**config.mk**
```make
export PLATFORM = ihp-sg13g2
export DESIGN_NAME = booth_radix4_seq_mult
export DESIGN_NICKNAME = d
export VERILOG_FILES = /design/src/rtl/booth_radix4_seq_mult.sv
export SDC_FILE = /design/constraint.sdc
export NUM_CORES = 1
export LEC_CHECK = 0
export ABC_CLOCK_PERIOD_IN_PS = 5700
export BUFFER_PORTS_ARGS = -buffer_cell sg13g2_buf_2
export CAP_MARGIN = 30
export CORE_MARGIN = 20
export CORE_UTILIZATION = 34
export CTS_BUF_LIST = sg13g2_buf_16
export CTS_CLUSTER_DIAMETER = 120
export DETAILED_ROUTE_END_ITERATION = 8
export SLEW_MARGIN = 20
export SYNTH_ARGS = -nofsm -noshare
export SYNTH_HDL_FRONTEND = slang
export SYNTH_SLANG_ARGS = --single-unit
```
**constraint.sdc**
```tcl
create_clock -name clk -period 5.7 [get_ports clk]
set_input_delay 0.285 -clock clk [delete_from_list [all_inputs] [get_ports clk]]
set_output_delay 0.285 -clock clk [all_outputs]
set_load 0.02 [all_outputs]
```
**src/rtl/booth_radix4_seq_mult.sv**
```systemverilog
// Sequential radix-4 Booth multiplier: retires two multiplier bits per cycle behind a
// start/done handshake, with runtime signed/unsigned mode and a held product register.
module booth_radix4_seq_mult #(
  parameter int unsigned N = 8
) (
  input  logic             clk,
  input  logic             reset_n,
  input  logic             i_start,
  input  logic             i_signed,
  input  logic [N-1:0]     i_a,
  input  logic [N-1:0]     i_b,
  output logic             o_busy,
  output logic             o_done,
  output logic [2*N-1:0]   o_product
);

  localparam int unsigned S  = N / 2 + 1;
  localparam int unsigned CW = $clog2(S);
  localparam int unsigned AW = 2 * N + 4;
  localparam logic [AW-1:0] One = AW'(1);

  generate
    if ((N % 2) != 0 || N < 4) begin : g_bad_n
      $error("booth_radix4_seq_mult: N must be even and >= 4");
    end
  endgenerate

  typedef enum logic [1:0] {StIdle, StCalc, StDone} state_e;

  state_e           state_q, state_d;
  logic [N+1:0]     m_q, m_d;
  logic [N+2:0]     b_q, b_d;
  logic [AW-1:0]    acc_q, acc_d;
  logic [CW-1:0]    step_q, step_d;
  logic [2*N-1:0]   prod_q, prod_d;

  logic [AW-1:0]    m_wide, pp, pp_sh, acc_sum;

  // The multiplicand is already extended per mode, so sign-extending it further is exact.
  assign m_wide = {{(N+2){m_q[N+1]}}, m_q};

  always_comb begin
    pp = '0;
    unique case (b_q[2:0])
      3'b000, 3'b111: pp = '0;
      3'b001, 3'b010: pp = m_wide;
      3'b011:         pp = m_wide << 1;
      3'b100:         pp = ~(m_wide << 1) + One;
      3'b101, 3'b110: pp = ~m_wide + One;
      default:        pp = '0;
    endcase
  end

  assign pp_sh   = pp << {step_q, 1'b0};
  assign acc_sum = acc_q + pp_sh;

  always_comb begin
    state_d = state_q;
    m_d     = m_q;
    b_d     = b_q;
    acc_d   = acc_q;
    step_d  = step_q;
    prod_d  = prod_q;
    unique case (state_q)
      StIdle: begin
        if (i_start) begin
          m_d     = i_signed ? {{2{i_a[N-1]}}, i_a} : {2'b00, i_a};
          // Implicit zero appended below the multiplier LSB; the triplet is always b_q[2:0].
          b_d     = {(i_signed ? {{2{i_b[N-1]}}, i_b} : {2'b00, i_b}), 1'b0};
          acc_d   = '0;
          step_d  = '0;
          state_d = StCalc;
        end
      end
      StCalc: begin
        acc_d  = acc_sum;
        b_d    = b_q >> 2;
        step_d = step_q + CW'(1);
        if (step_q == CW'(S - 1)) begin
          prod_d  = acc_sum[2*N-1:0];
          state_d = StDone;
        end
      end
      StDone:  state_d = StIdle;
      default: state_d = StIdle;
    endcase
  end

  always_ff @(posedge clk or negedge reset_n) begin
    if (!reset_n) begin
      state_q <= StIdle;
      m_q     <= '0;
      b_q     <= '0;
      acc_q   <= '0;
      step_q  <= '0;
      prod_q  <= '0;
    end else begin
      state_q <= state_d;
      m_q     <= m_d;
      b_q     <= b_d;
      acc_q   <= acc_d;
      step_q  <= step_d;
      prod_q  <= prod_d;
    end
  end

  assign o_busy    = (state_q != StIdle);
  assign o_done    = (state_q == StDone);
  assign o_product = prod_q;

endmodule

```
==> results of run 1 <==
-- layout make-up --
type	instances	area (µm²)
Sequential cell	56	2740
Timing Repair Buffer	97	771
Fill cell	1569	14600
Clock buffer	9	408
Inverter	32	174
Multi-Input combinational cell	500	5000
-- flip-flops by register name (all words and copies together), names as in the netlist --
name / count
state_q: 2
m_q: 9
step_q: 3
o_product: 16
b_q: 10
acc_q: 16
-- metal layers --
metal / up-vias / track usage [%] / part of all wire (%)
Metal2: 2158 / 15.8 / 53
Metal5: - / 0 / 0
Metal1: 2387 / - / -
Metal3: 152 / 9.10 / 44
Metal4: 0 / 0.0799 / 3.6
-- stage by stage --
stage          cells  setup WS, ps  cell area, µm²  util [%]
6_report         694          2410            9100      38.3
5_1_grt          694          2150            9100      38.3
4_1_cts          694          2470            9100      38.3
3_5_place_dp     685          2500            8690      36.6
3_3_place_gp     685          2610            8690      36.6
2_1_floorplan    646          3080            8420         -
-- cell families after synthesis --
| kind of cell | after synthesis | share of synthesized area, % |
|---|---|---|
| simple gates | 265 | 27.8 |
| mux | 19 | 4.33 |
| buf+inv | 90 | 8.00 |
| compound gates | 191 | 23.0 |
| flops | 56 | 32.6 |
| xor+xnor | 25 | 4.31 |
-- critical path, delay by kind of cell (launching register included) --
kind | cells | cell delay (ps)
AO/OA/AOI/OAI | 6 | 1200
AND/OR/NAND/NOR | 6 | 820
buffers and inverters | 4 | 600
XOR/XNOR | 2 | 270
flip-flops | 1 | 260
-- layout by cell type (no fill, tap or decap), drive strengths merged, types with 20 or more instances in the layout --
master / Yosys / routed
buf: 58 / 106
o21ai: 85 / 85
nand2: 80 / 80
dfrbpq: 56 / 56
a21oi: 50 / 50
nor2: 48 / 48
inv: 32 / 32
and2: 24 / 24
a22oi: 21 / 21
xnor2: 21 / 21
nand3: 20 / 20
-- worst max-delay path by stage --
stage	start	end	slack, ps	depth (start not counted)
6_report	b_q[1]	o_product[14]	2410	18
5_1_grt	b_q[1]	o_product[14]	2150	18
4_1_cts	b_q[1]	o_product[14]	2470	18
3_5_place_dp	b_q[1]	o_product[14]	2500	18
3_3_place_gp	b_q[1]	acc_q[14]	2610	18
2_1_floorplan	m_q[1]	acc_q[14]	3080	18
==> results.ini, run 1 <==
[placed_design]
place.gp.congestion = 0.497
io_buffers = 37
dp_hpwl_mm = 14.0

[global_routing]
grt_max_degree = 9
antenna_found_initial = 0
grt.overflow.total = 0
grt_pass1_vias = 4384
gr-usage-all-layers_pct = 6.05
grt_pass1_wl_mm = 28.2

[drt]
ant_nets = 0
drt-total-wl_mm = 17.5
vias = 4697
dr.pass1.iters = 4
drcViolationCount = 0
initialDrtViolationCount = 323
wl_metal4_um = 623
wl_per_cell_um = 25.2
wl_metal3_mm = 7.65
viasPerCell = 6.77
wl_metal2_mm = 9.24

[setup_path]
start_kind = register
path_cells = buf_1 -> buf_1 -> inv_1 -> buf_1 -> nand2_1 -> o21ai_1 -> o21ai_1 -> a221oi_1 -> or2_1 -> nor4_1 -> nor4_2 -> nor4_2 -> o21ai_1 -> a221oi_1 -> nor3_2 -> xnor2_1 -> xnor2_1 -> o21ai_1
arrival_ps = 3310
path_class = reg -> reg
reg2reg_from = b_q[1]
r2r_end = o_product[14]
end_kind = register
r2r_slack_ps = 2410
slowest_stage = a221oi_1
critical_path.max_stage_delay_ps = 340
cp.required_ps = 5730
crit_top_cell = o21ai_1
cp_max_fo = 8
r2r_cells = 18

[clock_tree]
cts_buffers = 9
cts_setup_buffers = 0
clock_latency_ps = 170
cts-htree-levels = 3
clkTransAtPathRegs_ps = 30
cts_hold_buf = 0
cts_resized = 0
root_buffer = buf_16
clkSinkCount = 56
cts_tree = done
cts_buffer_depth = 2

[yosys]
ys.flop_type = dfrbpq_1
synth.avg_cell_area_um2 = 13.0
syn_area_um2 = 8420
synth.most_common_cell = o21ai_1
yosys_warnings = 1
syn_nets = 666
synth_commonest_cells = o21ai_1 (85), nand2_1 (80), dfrbpq_1 (56), a21oi_1 (49), nor2_1 (48)
ys_seq_elements = 56
netlist_instances = 646
synth_top_area_cell = dfrbpq_1
yosys.cell_types.count = 33
synth_area_leaders = dfrbpq_1 (33%), o21ai_1 (9.2%), nand2_1 (6.9%), a21oi_1 (5.3%), nor2_1 (4.1%)
ys_seq_area_share_pct = 32.6
yosys.area.top_type_share_pct = 32.6

[floorplanning]
die_h_um = 197
rows = 40
io_pins = 38
dieArea_um2 = 38900
die_w_um = 197
core-area_um2 = 23700
taps = 0
initial_core_util_pct = 35.5

[timing]
rsz0062_at_grt = false
tightestPinTransition_ps = 497
finalSetupViolations = 0
period_needed_ps = 3290
drv_fanout = 0
clock_skew_ps = 2.32
hold_violations = 0
fin_tns_setup_ps = 0
clock.fmax_mhz = 304
slew_violations = 0
fin_hold_ws_ps = 282
fin_crit_sh_pct = 57.7
maxSlewHeadroom_pct = 80.2

[min_path]
hold_path_depth = 2
min_from = o_product[9]
hp-class = reg -> reg
hold_end = o_product[9]

[final_layout]
drive_gt1_share_pct = 7.35
syn2layout_area_growth_pct = 8.08
diodes = 0
layout.nets = 716

[run_status]
status = complete, no violations

[job]
max-cap-violations = 0

Power of run 1 is not shown: default switching activity piles up to over one toggle a cycle in this logic, so the estimate is an artifact.
==> run 2: changes to the inputs <==
--- a/config.mk
+++ b/config.mk
@@ -5,7 +5,7 @@
 export SDC_FILE = /design/constraint.sdc
 export NUM_CORES = 1
 export LEC_CHECK = 0
-export ABC_CLOCK_PERIOD_IN_PS = 5700
+export ABC_CLOCK_PERIOD_IN_PS = 3400
 export BUFFER_PORTS_ARGS = -buffer_cell sg13g2_buf_2
 export CAP_MARGIN = 30
 export CORE_MARGIN = 20
==> constraint.sdc (replaced) <==
create_clock -name clk -period 3.4 [get_ports clk]
set_input_delay 0.17 -clock clk [delete_from_list [all_inputs] [get_ports clk]]
set_output_delay 0.17 -clock clk [all_outputs]
set_load 0.02 [all_outputs]
==> run 2 against run 1 <==
Against the previous run:
- clock-buffer cell count unchanged
- first-iteration DRC count down 4.3%
- die area unchanged
- critical endpoint is now acc_q[14]
- highest routed layer unchanged
==> results.ini, run 2 (synthesized netlist as in run 1, its figures left out) <==
[run_status]
status = complete, no violations

[final_layout]
syn2layout_area_growth_pct = 9.03
layout_common_cells = o21ai_1 (85), nand2_1 (80), buf_1 (63), dfrbpq_1 (56), a21oi_1 (49)
drive_gt1_share_pct = 8.13
final_common_cell = o21ai_1
layout.nets = 723
fin_cells = 701
diodes = 0
stdcell_area_um2 = 9180

[clock_tree]
clock_latency_ps = 170
cts_hold_buf = 0
cts_tree = done
cts_buffers = 9
root_buffer = buf_16
clkTransAtPathRegs_ps = 30
cts_buffer_depth = 2
cts-htree-levels = 3
clkSinkCount = 56

[drt]
drt-total-wl_mm = 17.6
vias = 4729
wl_metal3_mm = 7.55
wl_metal4_um = 783
drcViolationCount = 0
initialDrtViolationCount = 309
wl_per_cell_um = 25.1
dr.pass1.iters = 4
ant_nets = 0
viasPerCell = 6.75
wl_metal2_mm = 9.25

[setup_path]
start_kind = register
end_kind = register
arrival_ps = 3130
crit_start = b_q[0]
r2r_end = acc_q[14]
cp_max_fo = 8
cp-endpoint = acc_q[14]
r2r_cells = 17
reg2reg_from = b_q[0]
r2r_slack_ps = 320
path_class = reg -> reg
cp.required_ps = 3450

[global_routing]
gr-usage-all-layers_pct = 6.10
antenna_found_initial = 0
grt.overflow.total = 0
grt_pass1_wl_mm = 28.5
grt_pass1_vias = 4591
grt_max_degree = 9

[timing]
fin_ws_ps = 319
fin_tns_setup_ps = 0
fin_crit_sh_pct = 90.6
finalSetupViolations = 0
hold_violations = 0
slew_violations = 0
rsz0062_at_grt = false
clock.fmax_mhz = 325
drv_fanout = 0
maxSlewHeadroom_pct = 86.4
clock_skew_ps = 2.93
period_needed_ps = 3080
tightestPinTransition_ps = 341

[floorplanning]
dieArea_um2 = 38900
taps = 0
core-area_um2 = 23700
initial_core_util_pct = 35.5
io_pins = 38
die_w_um = 197
die_h_um = 197
rows = 40

[placed_design]
io_buffers = 37
place_ws_ps = 258
place.gp.congestion = 0.498
placed_area_um2 = 8700
place_inst = 686
dp_hpwl_mm = 14.1

[job]
max-cap-violations = 0

[min_path]
hp-class = in -> reg

run 2: cell types whose count changed in the layout (fill, tap and decap cells not counted):
cell,change
buf_2,+4
buf_1,+3
nor4_1,-2
nor4_2,+2
run 2: layer usage:
metal | vias to the layer above | global-route usage (%) | share of wire, %
Metal2 | 2162 | 15.8 | 53
Metal5 | - | 0 | 0
Metal4 | 0 | 0.0799 | 4.5
Metal1 | 2399 | - | -
Metal3 | 168 | 9.29 | 43
run 2: worst min-delay path by stage:
stage	start	to	slack (ps)	depth (start not counted)
3_5_place_dp	b_q[4]	b_q[4]	280	2
2_1_floorplan	b_q[5]	b_q[5]	260	2
4_1_cts	i_a[7]	m_q[7]	150	3
3_3_place_gp	b_q[5]	b_q[5]	270	2
6_report	i_a[7]	m_q[7]	170	3
5_1_grt	i_a[4]	m_q[4]	160	3
run 2: worst max-delay path, cell delays in order, from the launching register on:
cell and delay, ps:
dfrbpq_1 280, buf_1 200, inv_1 160, a21oi_1 180, a221oi_1 140, o21ai_1 220
a21oi_1 170, o21ai_1 70, nand2_1 140, nor2_1 210, a21oi_1 90, nor4_2 210
o21ai_1 130, a221oi_1 260, nor3_2 120, xnor2_1 150, o21ai_1 110, mux2_1 120
run 2: timing repair:
action	4_1_cts	5_1_grt
endpoints found under the setup margin	0	4
setup buffers	0	6
endpoints found under the hold margin	0	0
gates resized for setup	0	2
run 2: metrics by stage:
step / hold slack (ps) / utilization, %
detailed placement: 277 / 36.7
floorplan: 262 / -
global placement: 273 / 36.7
finish: 170 / 38.7
CTS: 153 / 38.4
global route: 163 / 38.7
run 2: final cells by class:
class / count / area, µm²
repair buffers: 104 / 829
flip-flops and latches: 56 / 2740
inverters: 32 / 174
fillers: 1551 / 14600
clock buffers: 9 / 408
multi-input cells: 500 / 5020
Power of run 2 is left out for the same reason.
==> run 3: changes to the inputs <==
--- a/config.mk
+++ b/config.mk
@@ -10,9 +10,11 @@
 export CAP_MARGIN = 30
 export CORE_MARGIN = 20
 export CORE_UTILIZATION = 34
-export CTS_BUF_LIST = sg13g2_buf_16
+export CTS_BUF_LIST = sg13g2_buf_4 sg13g2_buf_8
 export CTS_CLUSTER_DIAMETER = 120
+export CTS_CLUSTER_SIZE = 8
 export DETAILED_ROUTE_END_ITERATION = 8
+export HOLD_SLACK_MARGIN = 0.02
 export SLEW_MARGIN = 20
 export SYNTH_ARGS = -nofsm -noshare
 export SYNTH_HDL_FRONTEND = slang
==> run 3 against run 2 <==
Against the previous run:
- via count is 0.49% lower
- final cell count stayed put
- first-iteration DRC count is 6.8% higher
- worst setup slack better by 5.6 ps
- critical endpoint unchanged
- highest routed layer unchanged
- utilization is 0.83 points lower
- sequential share of layout area is 0.65 points higher
- global-route usage hardly changed
- routed wire length is 0.36% higher
- die area stayed put
- critical path depth is 1 higher
- clock-buffer cell count stayed put
- fmax is 0.18% higher
==> results.ini, run 3 (synthesized netlist as in run 1, its figures left out) <==
[final_layout]
stdcell_area_um2 = 8980
drive_gt1_share_pct = 8.13
syn2layout_area_growth_pct = 6.70
multiInputGateArea_um2 = 5020
layout.nets = 723
layout_common_cells = o21ai_1 (85), nand2_1 (80), buf_1 (63), dfrbpq_1 (56), a21oi_1 (49)
regArea_um2 = 2740
final_common_cell = o21ai_1
fillCellCount = 1565
diodes = 0

[drt]
initialDrtViolationCount = 330
dr.pass1.iters = 5
viasPerCell = 6.71
wl_per_cell_um = 25.2
drt-total-wl_mm = 17.6
ant_nets = 0
drcViolationCount = 0
vias = 4706

[setup_path]
arrival_ps = 3140
cp_num_buf_inv = 2
crit_top_cell = o21ai_1
r2r_cells = 18
reg2reg_from = b_q[1]
cp.required_ps = 3460
cp_top_family = compound AO/OA/AOI/OAI gates
r2r_end = acc_q[14]
start_kind = register
cp_max_fo = 8
end_kind = register
path_class = reg -> reg
slowest_stage = a221oi_1
critical_path.max_stage_delay_ps = 260
r2r_slack_ps = 320
path_cells = buf_1 -> buf_1 -> a21oi_1 -> nor3_1 -> nor3_1 -> o21ai_1 -> a21oi_1 -> o21ai_1 -> nand2_1 -> nor2_1 -> a21oi_1 -> nor4_2 -> o21ai_1 -> a221oi_1 -> nor3_2 -> xnor2_1 -> o21ai_1 -> mux2_1

[timing]
hold_violations = 0
drv_fanout = 0
finalSetupViolations = 0
period_needed_ps = 3080
maxSlewHeadroom_pct = 86.7
tightestPinTransition_ps = 333
fin_crit_sh_pct = 90.4
slew_violations = 0
clock_skew_ps = 6.79
fin_hold_ws_ps = 153
clock.fmax_mhz = 325

[clock_tree]
clkSinkCount = 56
cts_hold_buf = 0
clock_latency_ps = 180
cts_buffers = 9
clkTransAtPathRegs_ps = 40
cts-htree-levels = 3
cts_tree = done
cts_buffer_depth = 2
root_buffer = buf_8

[min_path]
hold_end = m_q[4]
hp-class = in -> reg
min_from = i_a[4]
hold_path_depth = 3

[floorplanning]
rows = 40
taps = 0
initial_core_util_pct = 35.5
die_h_um = 197
io_pins = 38
dieArea_um2 = 38900
core-area_um2 = 23700
die_w_um = 197

[global_routing]
grt_pass1_vias = 4580
gr-usage-all-layers_pct = 6.08
grt_max_degree = 9
antenna_found_initial = 0
grt_pass1_wl_mm = 28.5
grt.overflow.total = 0

[run_status]
status = complete, no violations

[job]
max-cap-violations = 0

[placed_design]
placed_area_um2 = 8700
dp_hpwl_mm = 14.1
io_buffers = 37
place.gp.congestion = 0.498

run 3: cell types whose count changed in the layout (fill, tap and decap cells not counted):
cell	before	now
buf_16	9	0
buf_8	0	9
run 3: metal layers:
layer   wire [µm]  GRT usage, %  up-vias
Metal2       9290          15.7     2161
Metal5          0             0        -
Metal4        768        0.0799        0
Metal3       7580          9.27      147
Metal1          -             -     2398
run 3: what timing repair did:
action | CTS | global route
endpoints found under the setup margin | 0 | 4
gates resized for setup | 0 | 2
setup buffers | 0 | 6
run 3: worst max path at each step:
stage            from         to  slack [ps]  cells past startpoint
2_1_floorplan  m_q[1]  acc_q[14]         780                     18
3_3_place_gp   m_q[1]  acc_q[14]         390                     17
3_5_place_dp   m_q[1]  acc_q[14]         260                     16
4_1_cts        m_q[1]  acc_q[14]         230                     17
5_1_grt        b_q[1]  acc_q[14]          -2                     18
6_report       b_q[1]  acc_q[14]         320                     18
run 3: metrics by stage:
stage | instances | setup WS, ps | TNS (ps) | util (%)
floorplan | 646 | 779 | 0 | -
global placement | 686 | 390 | 0 | 36.7
detailed placement | 686 | 258 | 0 | 36.7
CTS | 695 | 233 | 0 | 37.5
global route | 701 | -1.54 | -1.54 | 37.8
finish | 701 | 325 | 0 | 37.8
run 3: final cells by class:
| class | count | area share [%] |
|---|---|---|
| repair buffers | 104 | 9.23 |
| flip-flops and latches | 56 | 30.5 |
| clock buffers | 9 | 2.36 |
| inverters | 32 | 1.94 |
| multi-input cells | 500 | 55.9 |
run 3: worst reg2reg max path, delay by kind of cell, from the launching register on:
family | cells | stage delay [ps]
multiplexers | 1 | 120
AO/OA/AOI/OAI | 8 | 1170
XOR/XNOR | 1 | 150
flip-flops | 1 | 220
AND/OR/NAND/NOR | 6 | 1000
buffers and inverters | 2 | 310
Power of run 3 is left out for the same reason.
